File: src/rtl/gen_count_digitizer_if.sv
// gen_count_digitizer_if
//   Bundles the request/result signals of the binary-to-BCD digitizer.
//   master : producer of requests (generation counter side / testbench)
//            drives start, value; observes busy, done, digits, lz_mask, overflow
//   slave  : the digitizer itself
//   Signals:
//     start    request conversion of value (sampled only when idle)
//     value    N_WIDTH-bit unsigned number to convert
//     busy     conversion in progress
//     done     one-cycle pulse, new result valid
//     digits   packed BCD, digit i at [4i+3:4i], digit 0 = units
//     lz_mask  bit i set when digit i is a leading zero (bit 0 always 0)
//     overflow last value did not fit in DIGITS decimal digits
interface gen_count_digitizer_if #(
  parameter int N_WIDTH = 16,
  parameter int DIGITS  = 4
) ();
  logic                  start;
  logic [N_WIDTH-1:0]    value;
  logic                  busy;
  logic                  done;
  logic [4*DIGITS-1:0]   digits;
  logic [DIGITS-1:0]     lz_mask;
  logic                  overflow;

  modport master (
    output start, value,
    input  busy, done, digits, lz_mask, overflow
  );

  modport slave (
    input  start, value,
    output busy, done, digits, lz_mask, overflow
  );
endinterface

File: src/rtl/gen_count_digitizer.sv
// divide
//   Combinational unsigned divider.
//   numerator_i   N_WIDTH-bit dividend
//   denominator_i D_WIDTH-bit divisor (D_WIDTH <= N_WIDTH)
//   quotient_o    N_WIDTH-bit quotient
//   remainder_o   D_WIDTH-bit remainder (always < denominator_i)
//
// gen_count_digitizer
//   Converts the binary generation count into packed BCD, one decimal digit
//   per clock, and publishes digits, leading-zero mask and overflow together
//   on completion.
//   clk  system clock, all state on rising edge
//   rst  synchronous, active-high reset
//   bus  slave side of gen_count_digitizer_if (start/value in, results out)

module divide #(
  parameter int N_WIDTH = 16,
  parameter int D_WIDTH = 4
) (
  input  logic [N_WIDTH-1:0] numerator_i,
  input  logic [D_WIDTH-1:0] denominator_i,
  output logic [N_WIDTH-1:0] quotient_o,
  output logic [D_WIDTH-1:0] remainder_o
);
  assign quotient_o  = numerator_i / N_WIDTH'(denominator_i);
  // The remainder is below the divisor, so it always fits in D_WIDTH bits.
  assign remainder_o = D_WIDTH'(numerator_i % N_WIDTH'(denominator_i));
endmodule

module gen_count_digitizer #(
  parameter int N_WIDTH = 16,
  parameter int DIGITS  = 4
) (
  input logic clk,
  input logic rst,
  gen_count_digitizer_if.slave bus
);
  localparam int IDX_W = (DIGITS > 1) ? $clog2(DIGITS) : 1;
  localparam logic [IDX_W-1:0]    LAST_IDX = IDX_W'(DIGITS - 1);
  // Mask of the value 0: every digit above the units is a leading zero.
  localparam logic [DIGITS-1:0]   LZ_RESET = {{(DIGITS-1){1'b1}}, 1'b0};
  localparam logic [4*DIGITS-1:0] ALL_NINES = {DIGITS{4'h9}};

  typedef enum logic {IDLE, CONV} state_t;

  state_t                state_q;
  logic                  busy_q;
  logic                  done_q;
  logic [N_WIDTH-1:0]    work_q;
  logic [IDX_W-1:0]      idx_q;
  logic [4*DIGITS-1:0]   shadow_q;
  logic [4*DIGITS-1:0]   digits_q;
  logic [DIGITS-1:0]     lz_q;
  logic                  ovf_q;

  logic [N_WIDTH-1:0]    quotient;
  logic [3:0]            remainder;
  logic [4*DIGITS-1:0]   shadow_d;
  logic [DIGITS-1:0]     lz_d;
  logic [DIGITS:1]       zero_above;

  divide #(
    .N_WIDTH (N_WIDTH),
    .D_WIDTH (4)
  ) u_divide (
    .numerator_i   (work_q),
    .denominator_i (4'd10),
    .quotient_o    (quotient),
    .remainder_o   (remainder)
  );

  // Shadow with the current remainder dropped into slot idx. On the last
  // step this is the complete digit vector, so commit uses it directly.
  generate
    for (genvar gi = 0; gi < DIGITS; gi++) begin : g_slot
      assign shadow_d[4*gi +: 4] = (idx_q == IDX_W'(gi)) ? remainder
                                                        : shadow_q[4*gi +: 4];
    end
  endgenerate

  // zero_above[i]: digits i..DIGITS-1 of the final vector are all zero.
  assign zero_above[DIGITS] = 1'b1;
  generate
    for (genvar gi = 1; gi < DIGITS; gi++) begin : g_lz
      assign zero_above[gi] = zero_above[gi+1] & (shadow_d[4*gi +: 4] == 4'd0);
      assign lz_d[gi]       = zero_above[gi];
    end
  endgenerate
  assign lz_d[0] = 1'b0;

  always_ff @(posedge clk) begin
    if (rst) begin
      state_q  <= IDLE;
      busy_q   <= 1'b0;
      done_q   <= 1'b0;
      work_q   <= '0;
      idx_q    <= '0;
      shadow_q <= '0;
      digits_q <= '0;
      lz_q     <= LZ_RESET;
      ovf_q    <= 1'b0;
    end else begin
      done_q <= 1'b0;
      case (state_q)
        IDLE: begin
          if (bus.start) begin
            work_q   <= bus.value;
            idx_q    <= '0;
            shadow_q <= '0;
            busy_q   <= 1'b1;
            state_q  <= CONV;
          end
        end
        CONV: begin
          shadow_q <= shadow_d;
          work_q   <= quotient;
          idx_q    <= idx_q + IDX_W'(1);
          if (idx_q == LAST_IDX) begin
            // Anything left in the quotient after the top digit does not fit.
            state_q <= IDLE;
            busy_q  <= 1'b0;
            done_q  <= 1'b1;
            idx_q   <= '0;
            if (quotient != '0) begin
              ovf_q    <= 1'b1;
              digits_q <= ALL_NINES;
              lz_q     <= '0;
            end else begin
              ovf_q    <= 1'b0;
              digits_q <= shadow_d;
              lz_q     <= lz_d;
            end
          end
        end
        default: state_q <= IDLE;
      endcase
    end
  end

  assign bus.busy     = busy_q;
  assign bus.done     = done_q;
  assign bus.digits   = digits_q;
  assign bus.lz_mask  = lz_q;
  assign bus.overflow = ovf_q;
endmodule

File: src/flat_wrapper.sv
// flat-port wrapper written by rule: the top's interface ports become plain ports
module gen_count_digitizer_flat 
#(
  parameter int N_WIDTH = 16,
  parameter int DIGITS  = 4
)
  (clk, rst, bus_start, bus_value, bus_busy, bus_done, bus_digits, bus_lz_mask, bus_overflow);
  gen_count_digitizer_if #(.N_WIDTH(N_WIDTH), .DIGITS(DIGITS)) bus_i ();
  input logic clk;
  input logic rst;
  input wire logic [$bits(bus_i.start)-1:0] bus_start;
  input wire logic [$bits(bus_i.value)-1:0] bus_value;
  output wire logic [$bits(bus_i.busy)-1:0] bus_busy;
  output wire logic [$bits(bus_i.done)-1:0] bus_done;
  output wire logic [$bits(bus_i.digits)-1:0] bus_digits;
  output wire logic [$bits(bus_i.lz_mask)-1:0] bus_lz_mask;
  output wire logic [$bits(bus_i.overflow)-1:0] bus_overflow;
  assign bus_i.start = bus_start;
  assign bus_i.value = bus_value;
  assign bus_busy = bus_i.busy;
  assign bus_done = bus_i.done;
  assign bus_digits = bus_i.digits;
  assign bus_lz_mask = bus_i.lz_mask;
  assign bus_overflow = bus_i.overflow;
  gen_count_digitizer #(.N_WIDTH(N_WIDTH), .DIGITS(DIGITS)) u_core (.clk(clk), .rst(rst), .bus(bus_i));
endmodule
File: config.mk
export PLATFORM = asap7
export DESIGN_NAME = gen_count_digitizer_flat
export DESIGN_NICKNAME = d
export VERILOG_FILES = /design/src/rtl/gen_count_digitizer_if.sv /design/src/rtl/gen_count_digitizer.sv /design/src/flat_wrapper.sv
export SDC_FILE = /design/constraint.sdc
export NUM_CORES = 1
export LEC_CHECK = 0
export ABC_AREA = 1
export BUFFER_PORTS_ARGS = -buffer_cell BUFx3_ASAP7_75t_R
export CORE_MARGIN = 1
export CORE_UTILIZATION = 60
export CORNER = WC
export CTS_CLUSTER_SIZE = 14
export DETAILED_ROUTE_END_ITERATION = 7
export GPL_ROUTABILITY_DRIVEN = 0
export PLACE_DENSITY = 0.86
export SLEW_MARGIN = 20
export SYNTH_ARGS = -nofsm -noshare
export SYNTH_HDL_FRONTEND = slang
export SYNTH_SLANG_ARGS = --single-unit
File: constraint.sdc
# times in ps, capacitances in fF
create_clock -name clk -period 1650 [get_ports clk]
set_clock_uncertainty 15 [all_clocks]
set_input_delay 0 -clock clk [delete_from_list [all_inputs] [get_ports clk]]
set_output_delay 0 -clock clk [all_outputs]
set_load 5 [all_outputs]
==> results of run 1 <==
## layout by cell type, fill, tap and decap left out, types with 7 or more instances in the layout
master / count
AND3x1: 8
NAND3x1: 10
BUFx2: 93
NOR2x1: 54
INVx2: 16
XOR2x2: 8
AO22x2: 7
NOR2x2: 7
DFFHQNx1: 57
NAND2x1: 47
BUFx3: 49
OAI21x1: 42
OA21x2: 27
AND2x2: 32
AOI211x1: 11
AOI21x1: 35
AO22x1: 20
AO21x1: 30
INVx1: 75
NAND2x2: 9
## Yosys cell counts
cell type  number  area share [%]
AOI211x1       11             3.0
NAND2x1        52             7.0
AO22x2          7             1.6
AOI21x1        35             6.3
BUFx2          23             2.6
BUFx6f          1            0.22
INVx2          13             1.2
OA211x2         1            0.18
BUFx5           1            0.18
NAND3x1        10             2.5
OA21x2         27             4.2
AND3x1          8             1.1
NAND2x2         4            0.89
AO32x1          3            0.54
INVx1          78             5.2
TIELOx1         1           0.067
NOR2x2          6             1.3
NAND3x2         3             1.3
AND3x2          2            0.31
AND2x2         33             4.4
AO21x2          3            0.47
AO22x1         20             4.0
DFFHQNx1       57              25
INVx4           1            0.13
AND5x1          2            0.36
AND2x4          3            0.67
NOR3x1          7             1.7
OAI22x1         2            0.45
NOR2x1         55             7.4
OR3x1           6            0.80
XOR2x1          2            0.54
BUFx3           1            0.13
AO21x1         30             4.0
INVx3           2            0.22
XOR2x2          8             2.0
OAI21x1        42             7.5
OR2x2           1            0.13
## metrics by stage
step / cell area, µm² / cells / hold WS (ps)
6_report: 78.22 / 762 / 7.278
5_1_grt: 78.22 / 762 / 1.411
4_1_cts: 74.17 / 719 / 0.2779
3_5_place_dp: 69.14 / 654 / 15.45
3_3_place_gp: 69.14 / 654 / 14.85
2_1_floorplan: 65.22 / 561 / 3.481
## sequential cells by signal, indices dropped and copies added, names as in the netlist
name,flops
u_core.bus.digits,16
u_core.bus.done,1
u_core.bus.overflow,1
u_core.bus.lz_mask,3
u_core.bus.busy,1
u_core.state_q,1
u_core.work_q,16
u_core.idx_q,2
u_core.shadow_q,16
## metal layers
metal	part of all wire, %	wire length [µm]
M7	0	0
M6	0	0
M5	3.6	47
M4	9.1	121
M3	52	693
M2	35	460
## repair_timing
item                                    4_1_cts  5_1_grt
endpoints found under the setup margin        6       32
hold buffers                                 45        6
resized for setup                             0       14
pin swaps                                     0       41
endpoints found under the hold margin        32        6
setup buffers                                 5       35
## cells by family after synthesis
family / Yosys count
AND/OR/NAND/NOR: 192
AO/OA/AOI/OAI: 181
buffers and inverters: 120
flip-flops: 57
XOR/XNOR: 10
other: 1
## tightest hold or removal path, stage by stage
cell    delay, ps
BUFx2          23
BUFx3          24
BUFx2          26
AO22x1         33
OA21x2         36
## area by class of cell
| type | instances | share of cell area, % |
|---|---|---|
| tie | 1 | 0.05592 |
| clock buffer | 13 | 1.435 |
| timing repair buffer | 136 | 14.02 |
| clock inverter | 2 | 0.1864 |
| sequential | 57 | 21.25 |
| tap | 76 | 2.833 |
| multi-input combinational | 383 | 54.54 |
| inverter | 94 | 5.685 |
## worst max-delay path by stage
| stage | end | slack, ps | startpoint | cells after the start |
|---|---|---|---|---|
| floorplan | u_core.bus.digits[11] | 100 | u_core.work_q[15] | 42 |
| CTS | u_core.bus.digits[11] | 0.7 | u_core.work_q[13] | 45 |
| global placement | u_core.bus.digits[11] | 23 | u_core.work_q[13] | 42 |
| global route | u_core.shadow_q[14] | -18 | u_core.work_q[13] | 41 |
| detailed placement | u_core.bus.digits[11] | -10 | u_core.work_q[13] | 44 |
| finish | u_core.bus.lz_mask[1] | 31 | u_core.work_q[13] | 42 |
==> flow_summary.toml, run 1 <==
[placement]
post-place-ws_ps = -9.809
hpwlAfterDp_um = 922.9
portBuffers = 40

[yosys]
yosysSeqAreaShare_pct = 25.49
synth-compound-area-share_pct = 32.19
ys_ff_latch = 57
syn_area_per_cell_um2 = 0.1162
syn_area_um2 = 65.22
postSynthCellCount = 561
ys_types = 37
synth-xor-area-share_pct = 2.504
synthAdderAreaFrac_pct = 0
synth_comb_area_leader = "compound AO/OA/AOI/OAI gates"
syn_nets = 580
synthSimpleGateAreaFrac_pct = 29.89
yosysWarnings = 1

[setup_path]
required_ps = 1708
slowest_delay_ps = 107
reg2reg_slack_ps = 31
worstReg2RegEnd = "u_core.bus.lz_mask[1]"
rr_worst_depth = 42
crit_family = "compound AO/OA/AOI/OAI gates"
crit_path_end_kind = "flop"
cp_max_fo = 5
cp.arrival_ps = 1677
cp-start-kind = "flop"
crit_type = "flop to flop"
cp_slowest_cell = "DFFHQNx1"
reg2reg_from = "u_core.work_q[13]"
crit_buf_inv = 6

[global_route]
track_usage_pct = 10.48
grt-ovfl-total = 0
grt.busiest_layer = "M2"
use_m4_pct = 2.158
grt_pass1_wl_um = 2098
grt_start_max_net_pins = 44
gr-usage-m3_pct = 22.40
use_m2_pct = 22.79
grt_pass1_vias = 4676

[layout]
diodes = 0
areaGrowthSynthToFinish_pct = 19.94
final_core_util_pct = 73.53
fillers = 496
final_nets = 701
drive_above_1_share_pct = 40.09
multi_input_area_um2 = 42.66
regArea_um2 = 16.62

[hold_path]
min_from = "bus_value[8]"
min_path_type = "input port to flop"
holdPathStages = 5
hold_end = "u_core.work_q[8]"

[die]
num_io_pins = 42
die_y_um = 12.43
die_w_um = 12.43
core_um2 = 106.4
initial_utilization_pct = 61.31
die_area_um2 = 154.4
row_count = 38

[sta]
min_period_ps = 1619
finalWorstSetupSlack_ps = 31.44
tightest_slew_ps = 233.8
period_share_pct = 98.09
grt_setup_unrepaired = "yes"
tns_ps = 0
fmax_mhz = 617.8
relSlewSlack_pct = 26.95
final_max_slew_viol_count = 0
setup_viol = 0
hold_viol = 0

[run_status]
status = "complete, no violations"

[detailed_routing]
dr.pass1.iters = 4
routed-via-count = 5175
drtIter0Drc = 104
drc = 0
drt-total-wl_um = 1323
vias_per_cell = 6.791
antenna_left = 0
wl_per_cell_um = 1.736

[clocking]
htreeDepth = 3
cts_tree = "built"
clockBufferDepth = 2
clk_latency_ps = 95
path_clk_slew_ps = 45
numClockSinks = 57
numCtsBuffers = 9
cts-root-buf = "BUFx2"

[run]
maxCapViolCount = 0
Power of run 1 is not shown: default switching activity piles up to over one toggle a cycle in this logic, so the estimate is an artifact.
==> run 2, diff against run 1 <==
clock period = 1880 ps   (was 1650 ps; I/O delays follow)
==> flow_summary.toml, run 2 (synthesis gave the netlist of run 1 again) <==
[run_status]
status = "complete, no violations"

[global_route]
grt_pass1_wl_um = 2021
grt_pass1_vias = 4656
track_usage_pct = 9.804
use_m2_pct = 21.81
gr-usage-m3_pct = 21.27
grt.busiest_layer = "M2"
grt-ovfl-total = 0
use_m4_pct = 2.211
grt_start_max_net_pins = 44

[setup_path]
crit_path_end_kind = "flop"
crit_type = "flop to flop"
cp_slowest_cell = "DFFHQNx1"
crit_buf_inv = 5
cp-start-kind = "flop"
required_ps = 1935
slowest_delay_ps = 123
cp.arrival_ps = 1748
cp_max_fo = 7
critPathMostFrequentCell = "AOI21x1"
crit_family = "compound AO/OA/AOI/OAI gates"

[detailed_routing]
drtIter0Drc = 57
antenna_left = 0
dr.pass1.iters = 4
drt-total-wl_um = 1173
drc = 0
wl_per_cell_um = 1.634
routed-via-count = 4826
vias_per_cell = 6.721

[clocking]
cts-root-buf = "BUFx2"
path_clk_slew_ps = 50
cts_resized = 0
clk_latency_ps = 94
cts_tree = "built"
numClockSinks = 57
numCtsBuffers = 9
htreeDepth = 3
clockBufferDepth = 2

[sta]
relSlewSlack_pct = 29.76
hold_viol = 0
fmax_mhz = 590.6
final_max_slew_viol_count = 0
tns_ps = 0
whs_ps = 5.885
min_period_ps = 1693
tightest_slew_ps = 224.8
setup_viol = 0
grt_setup_unrepaired = "no"
period_share_pct = 90.06

[placement]
place_area_um2 = 69.07
portBuffers = 40
dpl.cell_count = 653
hpwlAfterDp_um = 894.2

[die]
row_count = 38
die_y_um = 12.43
die_w_um = 12.43
die_area_um2 = 154.4
num_io_pins = 42
initial_utilization_pct = 61.31
core_um2 = 106.4

[layout]
diodes = 0
layout_commonest_cell = "INVx1"
final_nets = 656
fin_area_um2 = 74.74
final_cell_mix = "INVx1 (77), BUFx2 (59), DFFHQNx1 (57), NOR2x1 (55), NAND2x1 (52)"
final_cells = 718
areaGrowthSynthToFinish_pct = 14.60
fillers = 542
drive_above_1_share_pct = 34.58

[hold_path]
min_path_type = "input port to flop"

[run]
maxCapViolCount = 0
-- run 2: cell types whose count changed in the layout (fill, tap and decap cells not counted), sizes merged --
cell	change
BUF	-44
-- run 2: area by class of cell --
class / count / area [µm²] / area share [%]
Multi-Input combinational cell: 383 / 42.12 / 56.36
Sequential cell: 57 / 16.62 / 22.24
Timing Repair Buffer: 91 / 7.334 / 9.813
Inverter: 94 / 4.418 / 5.911
Tap cell: 76 / 2.216 / 2.965
Clock buffer: 14 / 1.837 / 2.458
Clock inverter: 2 / 0.1458 / 0.1951
Tie cell: 1 / 0.04374 / 0.05853
-- run 2: path summary, 6_finish.rpt --
path,start,endpoint,slack [ps],cells after the start
worst max-delay path,u_core.work_q[13],u_core.bus.digits[11],187,41
worst min-delay path,bus_value[9],u_core.work_q[9],6,5
worst max register to register,u_core.work_q[13],u_core.bus.digits[11],187,41
worst min register to register,u_core.bus.digits[7],u_core.bus.digits[7],70,1
-- run 2: timing repair --
item,CTS,global route
hold buffers,43,4
setup buffers,0,0
hold endpoints to repair,32,4
-- run 2: worst min-delay path, stage by stage --
cell and delay (ps):
BUFx2 23, BUFx3 24, BUFx2 26, AO22x1 30, OA21x2 35
-- run 2: metal layers --
metal,share of wire [%],wire length [µm],vias to the layer above
M7,0,0,-
M3,53,619,223
M6,0,0,0
M2,37,429,2583
M4,7.7,90,36
M5,2.9,34,2
M1,-,-,1982
-- run 2: per-stage QoR --
stage	utilization [%]	setup slack [ps]
finish	70.26	186.9
global route	70.26	110.7
global placement	64.93	242.2
floorplan	-	330.0
detailed placement	64.93	207.6
CTS	69.74	195.4
Power of run 2 is left out for the same reason.
==> run 3, diff against run 2 <==
BUFFER_PORTS_ARGS = default   (was -buffer_cell BUFx3_ASAP7_75t_R)
CORE_MARGIN = 0.75   (was 1)
CORE_UTILIZATION = 45   (was 60)
DONT_BUFFER_PORTS = 1   (was default)
PLACE_DENSITY = 0.66   (was 0.86)
==> flow_summary.toml, run 3 (synthesis gave the netlist of run 1 again) <==
[die]
core_um2 = 142.4
num_io_pins = 42
initial_utilization_pct = 45.79
row_count = 44
die_area_um2 = 183.3
die_y_um = 13.54
die_w_um = 13.54

[detailed_routing]
dr.pass1.iters = 2
drtIter0Drc = 76
vias_per_cell = 6.789
wl_per_cell_um = 1.763
antenna_left = 0
routed-via-count = 4725
drt-total-wl_um = 1227
drc = 0

[sta]
hold_viol = 0
fmax_mhz = 593.8
setup_viol = 0
tightest_slew_ps = 228.1
relSlewSlack_pct = 28.72
final_max_slew_viol_count = 0
whs_ps = 3.403
period_share_pct = 89.57
grt_setup_unrepaired = "no"
tns_ps = 0
min_period_ps = 1684

[clocking]
numCtsBuffers = 9
cts-root-buf = "BUFx4"
numClockSinks = 57
clk_latency_ps = 91
cts_setup_buffers = 0
clockBufferDepth = 2
path_clk_slew_ps = 33
cts_tree = "built"
htreeDepth = 3

[global_route]
track_usage_pct = 8.626
grt_pass1_vias = 4409
grt_start_max_net_pins = 44
grt-ovfl-total = 0
grt_pass1_wl_um = 2029

[setup_path]
cp_slowest_cell = "DFFHQNx1"
crit_family = "simple AND/OR/NAND/NOR gates"
required_ps = 1934
cp.arrival_ps = 1738
crit_buf_inv = 7
cp_max_fo = 7
crit_path_end_kind = "flop"
crit_type = "flop to flop"
slowest_delay_ps = 117
cp-start-kind = "flop"

[run_status]
status = "complete, no violations"

[layout]
fillers = 760
drive_above_1_share_pct = 30.92
layout_commonest_cell = "INVx1"
final_cells = 696
final_core_util_pct = 50.97
diodes = 0
final_cell_mix = "INVx1 (77), DFFHQNx1 (57), BUFx2 (56), NOR2x1 (55), NAND2x1 (52)"
regArea_um2 = 16.62
multi_input_area_um2 = 42.12
final_nets = 623
areaGrowthSynthToFinish_pct = 11.31

[hold_path]
min_path_type = "input port to flop"

[placement]
dpl.cell_count = 627
hpwlAfterDp_um = 911.5
portBuffers = 0

[run]
maxCapViolCount = 0
==> run 3: metrics by stage <==
step	worst slack, ps	cell area, µm²
6_report	196.1	72.59
5_1_grt	98.03	72.59
4_1_cts	199.5	72.59
3_5_place_dp	204.4	66.18
3_3_place_gp	235.8	65.92
2_1_floorplan	330.0	65.22
==> run 3: layout make-up <==
| cell class | count | area share [%] |
|---|---|---|
| Multi-Input combinational cell | 383 | 58.02 |
| Sequential cell | 57 | 22.90 |
| Inverter | 94 | 6.086 |
| Timing Repair Buffer | 58 | 5.985 |
| Tap cell | 88 | 3.535 |
| Clock buffer | 14 | 3.314 |
| Clock inverter | 1 | 0.1004 |
| Tie cell | 1 | 0.06025 |
==> run 3: final timing paths <==
path                         start                    end  slack (ps)  cells past startpoint
max              u_core.work_q[13]   u_core.bus.digits[3]         196                     42
min reg2reg  u_core.bus.lz_mask[3]  u_core.bus.lz_mask[3]          84                      2
min                   bus_value[5]       u_core.work_q[5]           3                      5
max reg2reg      u_core.work_q[13]   u_core.bus.digits[3]         196                     42
==> run 3: routing by layer <==
metal / part of all wire, % / vias to the layer above / wire length, µm / GRT usage, %
M1: - / 1913 / - / -
M2: 40 / 2574 / 491 / 19.45
M6: 0 / 0 / 0 / 0
M7: 0 / - / 0 / 0
M4: 6.8 / 40 / 84 / 1.729
M3: 50 / 198 / 608 / 17.96
M5: 3.4 / 0 / 42 / 2.532
==> run 3: tightest hold or removal path: stages <==
cell and delay [ps]:
BUFx2 23, AO22x1 30, BUFx2 27, AO21x1 25, AND2x2 27
==> run 3: repair_timing <==
action	CTS	global route
hold endpoints to repair	47	0
gates resized for setup	0	0
setup endpoints to repair	0	0
hold buffers	54	0
Power of run 3 is left out for the same reason.
